$ cat src/rtl/apb_rr_master_arbiter.sv
// rtl/apb_rr_master_arbiter.sv - round-robin APB master sharing one bus (GPIO/UART) among NREQ requesters
// Optional ACCESS-phase timeout abort enabled by defining APB_ARB_TIMEOUT_EN.
module apb_rr_master_arbiter #(
  parameter int NREQ   = 2,
  parameter int ADDR_W = 32,
  parameter int DATA_W = 32
`ifdef APB_ARB_TIMEOUT_EN
  , parameter int TIMEOUT_CYC = 255
`endif
) (
  input  logic                   clk,
  input  logic                   rst_n,
  input  logic [NREQ-1:0]        req,
  input  logic [NREQ-1:0]        req_wr,
  input  logic [NREQ*ADDR_W-1:0] req_addr,
  input  logic [NREQ*DATA_W-1:0] req_wdata,
  output logic [NREQ-1:0]        done,
  output logic                   err,
  output logic [DATA_W-1:0]      rdata,
  output logic [1:0]             psel,
  output logic                   penable,
  output logic                   pwrite,
  output logic [ADDR_W-1:0]      paddr,
  output logic [DATA_W-1:0]      pwdata,
  input  logic [DATA_W-1:0]      prdata,
  input  logic                   pready
);

  localparam int PW = (NREQ > 1) ? $clog2(NREQ) : 1;

  typedef enum logic [1:0] {IDLE, SETUP, ACCESS, RESP} state_t;

  state_t            state_q, state_d;
  logic [PW-1:0]     ptr_q, ptr_d;
  logic [PW-1:0]     win_q, win_d;
  logic              wr_q, wr_d;
  logic [ADDR_W-1:0] addr_q, addr_d;
  logic [DATA_W-1:0] wdata_q, wdata_d;
  logic              slv_q, slv_d;
  logic              err_q, err_d;
  logic [DATA_W-1:0] rdata_q, rdata_d;

`ifdef APB_ARB_TIMEOUT_EN
  localparam int TW = ($clog2(TIMEOUT_CYC + 1) > 8) ? $clog2(TIMEOUT_CYC + 1) : 8;
  logic [TW-1:0] tcnt_q, tcnt_d;
`endif

  // First asserted request at or after the pointer, wrapping.
  logic              found;
  logic [PW-1:0]     grant;
  logic [PW-1:0]     idx;
  logic [ADDR_W-1:0] addr_g;

  always_comb begin
    found = 1'b0;
    grant = '0;
    idx   = '0;
    for (int k = 0; k < NREQ; k++) begin
      idx = PW'((int'(ptr_q) + k) % NREQ);
      if (!found && req[idx]) begin
        found = 1'b1;
        grant = idx;
      end
    end
    addr_g = req_addr[int'(grant)*ADDR_W +: ADDR_W];
  end

  always_comb begin
    state_d = state_q;
    ptr_d   = ptr_q;
    win_d   = win_q;
    wr_d    = wr_q;
    addr_d  = addr_q;
    wdata_d = wdata_q;
    slv_d   = slv_q;
    err_d   = err_q;
    rdata_d = rdata_q;
`ifdef APB_ARB_TIMEOUT_EN
    tcnt_d  = tcnt_q;
`endif
    case (state_q)
      IDLE: begin
        if (found) begin
          win_d   = grant;
          ptr_d   = PW'((int'(grant) + 1) % NREQ);
          wr_d    = req_wr[grant];
          addr_d  = addr_g;
          wdata_d = req_wdata[int'(grant)*DATA_W +: DATA_W];
          err_d   = 1'b0;
          rdata_d = '0;
`ifdef APB_ARB_TIMEOUT_EN
          tcnt_d  = '0;
`endif
          case (addr_g[15:12])
            4'h0: begin slv_d = 1'b0; state_d = SETUP; end
            4'h1: begin slv_d = 1'b1; state_d = SETUP; end
            default: begin err_d = 1'b1; state_d = RESP; end
          endcase
        end
      end
      SETUP: state_d = ACCESS;
      ACCESS: begin
        if (pready) begin
          if (!wr_q) rdata_d = prdata;
          state_d = RESP;
        end
`ifdef APB_ARB_TIMEOUT_EN
        else if (tcnt_q == TW'(TIMEOUT_CYC - 1)) begin
          err_d   = 1'b1;
          rdata_d = '0;
          state_d = RESP;
        end else begin
          tcnt_d = tcnt_q + TW'(1);
        end
`endif
      end
      RESP: state_d = IDLE;
      default: state_d = IDLE;
    endcase
  end

  always_ff @(posedge clk) begin
    if (!rst_n) begin
      state_q <= IDLE;
      ptr_q   <= '0;
      win_q   <= '0;
      wr_q    <= 1'b0;
      addr_q  <= '0;
      wdata_q <= '0;
      slv_q   <= 1'b0;
      err_q   <= 1'b0;
      rdata_q <= '0;
`ifdef APB_ARB_TIMEOUT_EN
      tcnt_q  <= '0;
`endif
    end else begin
      state_q <= state_d;
      ptr_q   <= ptr_d;
      win_q   <= win_d;
      wr_q    <= wr_d;
      addr_q  <= addr_d;
      wdata_q <= wdata_d;
      slv_q   <= slv_d;
      err_q   <= err_d;
      rdata_q <= rdata_d;
`ifdef APB_ARB_TIMEOUT_EN
      tcnt_q  <= tcnt_d;
`endif
    end
  end

  // Bus and response outputs decode straight from the registered state.
  assign psel    = ((state_q == SETUP) || (state_q == ACCESS)) ? (slv_q ? 2'b10 : 2'b01) : 2'b00;
  assign penable = (state_q == ACCESS);
  assign pwrite  = wr_q;
  assign paddr   = addr_q;
  assign pwdata  = wdata_q;
  assign done    = (state_q == RESP) ? (NREQ'(1) << win_q) : '0;
  assign err     = (state_q == RESP) && err_q;
  assign rdata   = (state_q == RESP) ? rdata_q : '0;

endmodule

$ cat config.mk
export PLATFORM = asap7
export DESIGN_NAME = apb_rr_master_arbiter
export DESIGN_NICKNAME = d
export VERILOG_FILES = /design/src/rtl/apb_rr_master_arbiter.sv
export SDC_FILE = /design/constraint.sdc
export NUM_CORES = 1
export LEC_CHECK = 0
export BUFFER_PORTS_ARGS = -buffer_cell BUFx2_ASAP7_75t_R
export CAP_MARGIN = 20
export CORE_ASPECT_RATIO = 1.2
export CORE_UTILIZATION = 41
export CORNER = BC
export CTS_CLUSTER_SIZE = 10
export DETAILED_ROUTE_END_ITERATION = 8
export GPL_TIMING_DRIVEN = 0
export HOLD_SLACK_MARGIN = 5.0
export MAX_ROUTING_LAYER = M5
export PLACE_DENSITY_LB_ADDON = 0.25
export SKIP_CTS_REPAIR_TIMING = 1
export SLEW_MARGIN = 20
export SYNTH_ARGS = -nofsm -noshare
export SYNTH_HDL_FRONTEND = slang
export SYNTH_SLANG_ARGS = --single-unit
$ cat constraint.sdc
# times in ps, capacitances in fF
create_clock -name clk -period 510 [get_ports clk]
set_input_delay 51 -clock clk [delete_from_list [all_inputs] [get_ports clk]]
set_output_delay 51 -clock clk [all_outputs]
set_load 1 [all_outputs]
==> flow_summary.json, run 1 <==
{
  "ys_seq_elements": 103,
  "power_switching_share": 0.296,
  "p_comb_frac": 0.338,
  "post_drt_wl_per_cell_um": 2.01,
  "synth_area_um2": 79.5,
  "syn_inst": 663,
  "seqPwrFrac": 0.435,
  "clock_input_transition_at_the_sequential_cells_of_the_worst_setup_and_hold_paths_ps": 24,
  "fraction_of_layout_cells_with_a_size_suffix_above_1": 0.559,
  "synth_cell_type_count": 22,
  "cts_buffer_depth": 2,
  "dr_vias_cell": 6.55,
  "endpoint_of_the_most_critical_register_to_register_path": "pwdata[20]$_SDFFE_PN0P_",
  "critical_path.max_fanout": 10,
  "floorplan.die.height_um": 17.3,
  "synth_fp_nets": 830,
  "top_layer": "M5",
  "finClkSkew_ps": 3.27,
  "clock.fmax_ghz": 3.75,
  "power_density_nw_per_um2": 8020,
  "initial_utilization": 0.416,
  "worst_path_max_delay_cell": "DFFHQNx1",
  "seq_area_frac_synth": 0.378,
  "placement.io_buffers": 267,
  "worst-slew-pin-transition_ps": 62.4,
  "worstSkewPairLatency_ps": 50,
  "timing.setup.tns_ps": 0,
  "grt_pass1_wl_um": 3310,
  "cp_common_cell": "BUFx2",
  "final_util": 0.545,
  "clock_tree.htree_level_count": 3,
  "postSynthAreaPerCell_um2": 0.120,
  "vias_in_the_first_global_route": 6791,
  "clock-sinks": 103,
  "pin_count": 270,
  "m2Wirelength_um": 773,
  "grt_max_degree": 17,
  "die-width_um": 14.7,
  "netSwitchingPower_w": 0.000247,
  "antenna_violating_nets_post_route": 0,
  "timing.reg2reg.worst_path_depth": 6,
  "cts_tree": "built",
  "final_nets": 1108,
  "report.final.slew_viol_count": 0,
  "worstReg2RegStart": "ptr_q$_SDFFE_PN0P_",
  "via_count": 6934,
  "clock-root-buffer": "BUFx4",
  "firstDrtPassIters": 4,
  "final-instance-count-excl-fill": 1058,
  "clock_power_share": 0.227,
  "detailedRoute.firstIterationViolations": 129,
  "synthToLayoutAreaGrowth_pct": 31.0,
  "layout.filler_cells": 1153,
  "routabilityCongestion": 0.625,
  "num_rows": 56,
  "run_status": "finished clean",
  "antenna_cells_inserted": 0,
  "crit_path_end_kind": "output pin",
  "dp.cells": 1042,
  "crit_path_cell_trace": "OR2x2 > BUFx2 > BUFx2 > NOR2x1 > BUFx2",
  "min_path_type": "input pin to flop",
  "timing.setup.critical_path_class": "flop to output pin",
  "remaining_drc_errors": 0,
  "final_common_cell": "BUFx2",
  "detail_route.wirelength_um": 2120,
  "worst_setup_path_startpoint": "state_q[1]$_SDFFE_PN0P_",
  "layout_common_cells": "328 x BUFx2, 103 x DFFHQNx1, 71 x INVx1",
  "tritoncts.num_buffers": 9,
  "crit_path_max_incr_delay_ps": 53,
  "global_route.usage.total": 0.133,
  "critPathArrivalTime_ps": 216,
  "min_period_over_period": 0.523,
  "hold_ws_ps": 21.3,
  "p_leak_nw": 64.5,
  "dr_wl_m3_um": 934,
  "required_time_of_the_worst_setup_path_ps": 459,
  "postLayoutSetupSlackWorst_ps": 243,
  "m4_length_um": 225,
  "yosysWarningCount": 1,
  "dp_hpwl_um": 1710,
  "core_um2": 191,
  "die_area_um2": 254,
  "setup_crit_end": "rdata[10]",
  "place_ws_ps": 292,
  "vdd_drop_max_mv": 2.07,
  "grt_remaining_overflow": 0,
  "final-hold-violation-count": 0,
  "setup_viol": 0,
  "max_cap_viol_count": 0,
  "grt_setup_unrepaired": "false",
  "regToRegSetupSlack_ps": 315,
  "worst_slew_margin_rel": 0.805,
  "crit_path_start_kind": "flop",
  "min_period_ps": 267,
  "cell_internal_pwr_w": 0.000587
}
==> through the flow <==
| step | total power (W) | instance area [um^2] |
|---|---|---|
| floorplan | 0.000578 | 79.5 |
| global placement | 0.000658 | 102 |
| detailed placement | 0.000659 | 102 |
| CTS | 0.000839 | 104 |
| global route | 0.000861 | 104 |
| finish | 0.000835 | 104 |
==> flip-flops by register name, summed over array words and instances (netlist names) <==
signal,cells
state_q,2
pwrite,1
err_q,1
pwdata,32
slv_q,1
rdata_q,32
win_q,1
paddr,32
ptr_q,1
==> cells in the mapped netlist (all sizes together) <==
cell type / n / area [um^2]
BUF: 68 / 5.23
OA211: 68 / 7.93
DFFHQN: 103 / 30.0
AND2: 6 / 0.525
AOI211: 1 / 0.175
INV: 71 / 3.11
OR5: 1 / 0.117
AOI21: 32 / 3.73
OR3: 1 / 0.0875
OAI21: 1 / 0.117
OA21: 38 / 3.88
AO21: 67 / 5.86
AND4: 32 / 3.27
OR2: 65 / 5.69
NOR2: 37 / 3.24
NAND2: 4 / 0.350
AO31: 1 / 0.233
AO32: 1 / 0.117
AND3: 66 / 5.77
==> area by class of cell <==
type | count | area [um^2] | share of cell area
Sequential cell | 103 | 30.0 | 0.289
Clock inverter | 3 | 0.277 | 0.00266
Timing Repair Buffer | 267 | 19.5 | 0.187
Inverter | 71 | 3.11 | 0.0298
Buffer | 68 | 5.23 | 0.0503
Multi-Input combinational cell | 421 | 41.1 | 0.395
Tap cell | 112 | 3.27 | 0.0314
Clock buffer | 13 | 1.62 | 0.0155
==> how the worst min path moves through the flow <==
| stage | from | endpoint | slack (ps) | cells after the start |
|---|---|---|---|---|
| floorplan | ptr_q$_SDFFE_PN0P_ | ptr_q$_SDFFE_PN0P_ | 44 | 1 |
| finish | prdata[16] | rdata_q[16]$_SDFFE_PN0P_ | 21 | 3 |
| global route | prdata[16] | rdata_q[16]$_SDFFE_PN0P_ | 19 | 3 |
| detailed placement | ptr_q$_SDFFE_PN0P_ | ptr_q$_SDFFE_PN0P_ | 46 | 1 |
| global placement | ptr_q$_SDFFE_PN0P_ | ptr_q$_SDFFE_PN0P_ | 47 | 1 |
| CTS | prdata[11] | rdata_q[11]$_SDFFE_PN0P_ | 20 | 3 |
==> logic make-up after synthesis <==
| family | count (synthesis) | synth area share |
|---|---|---|
| and+or+nand+nor | 212 | 0.240 |
| DFF | 103 | 0.378 |
| buffers and inverters | 139 | 0.105 |
| AOI/OAI and AO/OA | 209 | 0.277 |
==> worst max-delay path: cells and delay by family (launching register included) <==
| family | cells | cell delay (ps) |
|---|---|---|
| and+or+nand+nor | 2 | 34 |
| DFF | 1 | 53 |
| buffers and inverters | 3 | 75 |
==> per-layer routing <==
layer,vias to the layer above,track usage
M2,3467,0.209
M3,459,0.191
M1,2824,-
M7,-,-
M4,184,0.0437
M6,0,-
M5,0,0.0586
==> power groups by stage <==
stage          combinational [W]  sequential, W  clock [W]
4_1_cts                 0.000284       0.000363   0.000191
5_1_grt                 0.000296       0.000365   0.000200
3_3_place_gp            0.000283       0.000375          0
3_5_place_dp            0.000283       0.000375          0
2_1_floorplan           0.000204       0.000374          0
6_report                0.000282       0.000363   0.000190
Note: power is estimated with default switching activity, not from simulation.
==> run 2, diff against run 1 <==
==> constraint.sdc (replaced) <==
# times in ps, capacitances in fF
create_clock -name clk -period 270 [get_ports clk]
set_input_delay 27 -clock clk [delete_from_list [all_inputs] [get_ports clk]]
set_output_delay 27 -clock clk [all_outputs]
set_load 1 [all_outputs]
==> flow_summary.json, run 2 (synthesis results as in run 1) <==
{
  "p_leak_nw": 66.5,
  "fraction_of_layout_cells_with_a_size_suffix_above_1": 0.580,
  "routabilityCongestion": 0.625,
  "tritoncts.num_buffers": 9,
  "vias_in_the_first_global_route": 6791,
  "dp_hpwl_um": 1710,
  "antenna_cells_inserted": 0,
  "clock-sinks": 103,
  "clock-root-buffer": "BUFx4",
  "layout_common_cells": "374 x BUFx2, 103 x DFFHQNx1, 71 x INVx1",
  "min_period_over_period": 0.898,
  "clock_tree.htree_level_count": 3,
  "synthToLayoutAreaGrowth_pct": 35.2,
  "min_period_ps": 242,
  "layout.filler_cells": 1124,
  "required_time_of_the_worst_setup_path_ps": 243,
  "vdd_drop_max_mv": 3.95,
  "timing.setup.tns_ps": 0,
  "p_comb_frac": 0.344,
  "via_count": 7124,
  "num_rows": 56,
  "post_drt_wl_per_cell_um": 1.96,
  "global_route.usage.total": 0.133,
  "clock_power_share": 0.225,
  "power_switching_share": 0.296,
  "grt_remaining_overflow": 0,
  "firstDrtPassIters": 4,
  "final_nets": 1154,
  "detail_route.wirelength_um": 2170,
  "cts_buffer_depth": 2,
  "final_common_cell": "BUFx2",
  "worst-slew-pin-transition_ps": 62.8,
  "cell_internal_pwr_w": 0.00112,
  "cts_tree": "built",
  "die_area_um2": 254,
  "setup_viol": 0,
  "initial_utilization": 0.416,
  "core_um2": 191,
  "finClkSkew_ps": 2.84,
  "timing.setup.critical_path_class": "flop to output pin",
  "max_cap_viol_count": 0,
  "crit_path_start_kind": "flop",
  "postLayoutSetupSlackWorst_ps": 27.6,
  "worstSkewPairLatency_ps": 49,
  "critical_path.max_fanout": 10,
  "pin_count": 270,
  "critPathArrivalTime_ps": 215,
  "die-width_um": 14.7,
  "antenna_violating_nets_post_route": 0,
  "dr_vias_cell": 6.45,
  "place_ws_ps": 72.8,
  "detailedRoute.firstIterationViolations": 100,
  "run_status": "finished clean",
  "placement.io_buffers": 267,
  "clock_input_transition_at_the_sequential_cells_of_the_worst_setup_and_hold_paths_ps": 23,
  "power_density_nw_per_um2": 14800,
  "grt_max_degree": 17,
  "final-hold-violation-count": 0,
  "seqPwrFrac": 0.431,
  "min_path_type": "input pin to flop",
  "report.final.slew_viol_count": 0,
  "remaining_drc_errors": 0,
  "netSwitchingPower_w": 0.000472,
  "crit_path_end_kind": "output pin",
  "clock.fmax_ghz": 4.13,
  "worst_slew_margin_rel": 0.804,
  "grt_setup_unrepaired": "false",
  "floorplan.die.height_um": 17.3,
  "grt_pass1_wl_um": 3310
}
==> run 2: worst paths after layout <==
path              cells after the start                    start                      end  slack [ps]
setup / recovery                      5  state_q[1]$_SDFFE_PN0P_                rdata[10]          28
hold / removal                        3             req_wdata[1]   pwdata[1]$_SDFFE_PN0P_           8
setup reg to reg                      6       ptr_q$_SDFFE_PN0P_  pwdata[19]$_SDFFE_PN0P_          74
hold reg to reg                       1       ptr_q$_SDFFE_PN0P_       ptr_q$_SDFFE_PN0P_          48
==> run 2: critical path, stage by stage (launching register included) <==
cell and delay (ps):
DFFHQNx1 52, OR2x2 21, BUFx2 24, BUFx2 35
NOR2x1 13, BUFx2 16
==> run 2: power by group through the flow <==
stage | clock network, W | registers, W | logic (W)
finish | 0.000359 | 0.000686 | 0.000548
global placement | 0 | 0.000709 | 0.000534
global route | 0.000378 | 0.000689 | 0.000575
CTS | 0.000362 | 0.000686 | 0.000537
floorplan | 0 | 0.000706 | 0.000385
detailed placement | 0 | 0.000709 | 0.000535
==> run 2: per-layer routing <==
metal | global-route usage | wire (um) | up-vias
M1 | - | - | 2916
M2 | 0.209 | 787 | 3553
M3 | 0.191 | 966 | 469
M4 | 0.0437 | 227 | 186
M5 | 0.0586 | 184 | 0
M6 | - | 0 | 0
M7 | - | 0 | -
==> run 2: cell type report <==
type	instances	area [um^2]	share of cell area
Multi-Input combinational cell	421	41.1	0.382
Sequential cell	103	30.0	0.280
Timing Repair Buffer	313	22.8	0.212
Buffer	68	5.23	0.0487
Tap cell	112	3.27	0.0304
Inverter	71	3.11	0.0289
Clock buffer	13	1.62	0.0151
Clock inverter	3	0.277	0.00258
==> run 2: metrics by stage <==
stage | hold WS [ps] | power, W | cell area (um^2) | cells | utilization
after floorplan | 41.2 | 0.00109 | 79.5 | 663 | -
after global placement | 46.8 | 0.00124 | 102 | 1042 | 0.535
after detailed placement | 46.4 | 0.00124 | 102 | 1042 | 0.535
after CTS | -3.85 | 0.00158 | 104 | 1058 | 0.545
after global routing | 5.01 | 0.00164 | 107 | 1104 | 0.562
final | 7.80 | 0.00159 | 107 | 1104 | 0.562
==> run 3, diff against run 2 <==
==> constraint.sdc (replaced) <==
# times in ps, capacitances in fF
create_clock -name clk -period 220 [get_ports clk]
set_input_delay 22 -clock clk [delete_from_list [all_inputs] [get_ports clk]]
set_output_delay 22 -clock clk [all_outputs]
set_load 1 [all_outputs]
==> flow_summary.json, run 3 (synthesis results as in run 1) <==
{
  "run_status": "finished clean",
  "postLayoutSetupSlackWorst_ps": 11.1,
  "remaining_drc_errors": 0,
  "cts_buffer_depth": 2,
  "crit_path_end_kind": "output pin",
  "clock-sinks": 103,
  "clock_tree.htree_level_count": 3,
  "core_um2": 191,
  "via_count": 7590,
  "antenna_violating_nets_post_route": 0,
  "cts_tree": "built",
  "grt_setup_unrepaired": "false",
  "worst_path_max_delay_cell": "DFFHQNx2",
  "vias_in_the_first_global_route": 6791,
  "layout_common_cells": "472 x BUFx2, 102 x DFFHQNx1, 71 x INVx1",
  "grt_max_degree": 17,
  "synthToLayoutAreaGrowth_pct": 45.0,
  "min_period_over_period": 0.950,
  "dp.cells": 1042,
  "min_period_ps": 209,
  "hold_start": "rst_n",
  "dp_hpwl_um": 1710,
  "hold_ws_ps": 6.65,
  "clock_input_transition_at_the_sequential_cells_of_the_worst_setup_and_hold_paths_ps": 24,
  "routabilityCongestion": 0.625,
  "timing.setup.critical_path_class": "flop to output pin",
  "grt_pass1_wl_um": 3310,
  "global_route.usage.total": 0.133,
  "grt_remaining_overflow": 0,
  "final_nets": 1256,
  "detailedRoute.firstIterationViolations": 144,
  "worst_slew_margin_rel": 0.805,
  "required_time_of_the_worst_setup_path_ps": 198,
  "detail_route.wirelength_um": 2250,
  "num_rows": 56,
  "top_layer": "M5",
  "regToRegSetupSlack_ps": 13,
  "worst-slew-pin-transition_ps": 62.3,
  "crit_path_start_kind": "flop",
  "critPathArrivalTime_ps": 187,
  "final-hold-violation-count": 0,
  "clock-root-buffer": "BUFx4",
  "dr_wl_m3_um": 1040,
  "min_path_type": "input pin to flop",
  "clock.fmax_ghz": 4.79,
  "firstDrtPassIters": 6,
  "fraction_of_layout_cells_with_a_size_suffix_above_1": 0.620,
  "report.final.slew_viol_count": 0,
  "finClkSkew_ps": 2.78,
  "critical_path.max_fanout": 17,
  "m2Wirelength_um": 819,
  "power_density_nw_per_um2": 17500,
  "final-instance-count-excl-fill": 1206,
  "p_leak_nw": 71.8,
  "place_ws_ps": 22.8,
  "worstReg2RegStart": "state_q[1]$_SDFFE_PN0P_",
  "m4_length_um": 224,
  "antenna_cells_inserted": 0,
  "layout.filler_cells": 1117,
  "endpoint_of_the_most_critical_register_to_register_path": "pwdata[3]$_SDFFE_PN0P_",
  "timing.reg2reg.worst_path_depth": 7,
  "pin_count": 270,
  "die_area_um2": 254,
  "initial_utilization": 0.416,
  "tritoncts.num_buffers": 9,
  "max_cap_viol_count": 0,
  "setup_viol": 0,
  "postPlaceCellArea_um2": 102,
  "vdd_drop_max_mv": 4.83,
  "dr_vias_cell": 6.29,
  "worstSkewPairLatency_ps": 49,
  "hold_depth": 2,
  "floorplan.die.height_um": 17.3,
  "timing.setup.tns_ps": 0,
  "die-width_um": 14.7,
  "final_common_cell": "BUFx2",
  "crit_path_max_incr_delay_ps": 48,
  "placement.io_buffers": 267,
  "post_drt_wl_per_cell_um": 1.87,
  "destination_of_the_worst_hold_path": "pwdata[15]$_SDFFE_PN0P_",
  "crit_path_cell_trace": "INVx1 > AND2x2 > OA21x2 > BUFx2",
  "finish.instance_area_um2": 115
}
## run 3: stage by stage
step                      utilization  power (W)
after floorplan                     -    0.00134
after global placement          0.535    0.00153
after detailed placement        0.535    0.00153
after CTS                       0.545    0.00194
after global routing            0.603    0.00207
final                           0.603    0.00201
## run 3: how the worst max path moves through the flow
stage / start / to / cells after the start
5_1_grt: state_q[1]$_SDFFE_PN0P_ / psel[0] / 4
4_1_cts: state_q[1]$_SDFFE_PN0P_ / rdata[10] / 5
3_3_place_gp: ptr_q$_SDFFE_PN0P_ / win_q$_SDFFE_PN0P_ / 6
3_5_place_dp: ptr_q$_SDFFE_PN0P_ / win_q$_SDFFE_PN0P_ / 6
6_report: state_q[1]$_SDFFE_PN0P_ / psel[1] / 4
2_1_floorplan: state_q[0]$_SDFFE_PN0P_ / rdata_q[10]$_SDFFE_PN0P_ / 7
## run 3: routing by layer
layer  vias up  global-route usage
M2        3797               0.209
M3         499               0.191
M1        3120                   -
M6           0                   -
M5           0              0.0586
M4         174              0.0437
M7           -                   -
## run 3: final cells by class
| type | instances | area, um^2 | share of cell area |
|---|---|---|---|
| multi-input cells | 421 | 41.2 | 0.357 |
| repair buffers | 417 | 30.4 | 0.264 |
| flip-flops and latches | 103 | 30.0 | 0.261 |
| plain buffers | 66 | 5.28 | 0.0458 |
| well taps | 112 | 3.27 | 0.0284 |
| inverters | 71 | 3.11 | 0.0270 |
| clock buffers | 13 | 1.62 | 0.0141 |
| clock inverters | 3 | 0.277 | 0.00241 |
## run 3: report_power, final
| part | switching, W | internal (W) | total, W |
|---|---|---|---|
| Combinational | 0.000315 | 0.000416 | 0.000731 |
| Clock | 0.000251 | 0.000191 | 0.000442 |
| Sequential | 0.0000301 | 0.000811 | 0.000841 |
## run 3: worst max-delay path, delay by kind of cell, from the launching register on
kind	cells	cell delay, ps
flops	1	48
compound gates	1	24
buf+inv	2	30
simple gates	1	34
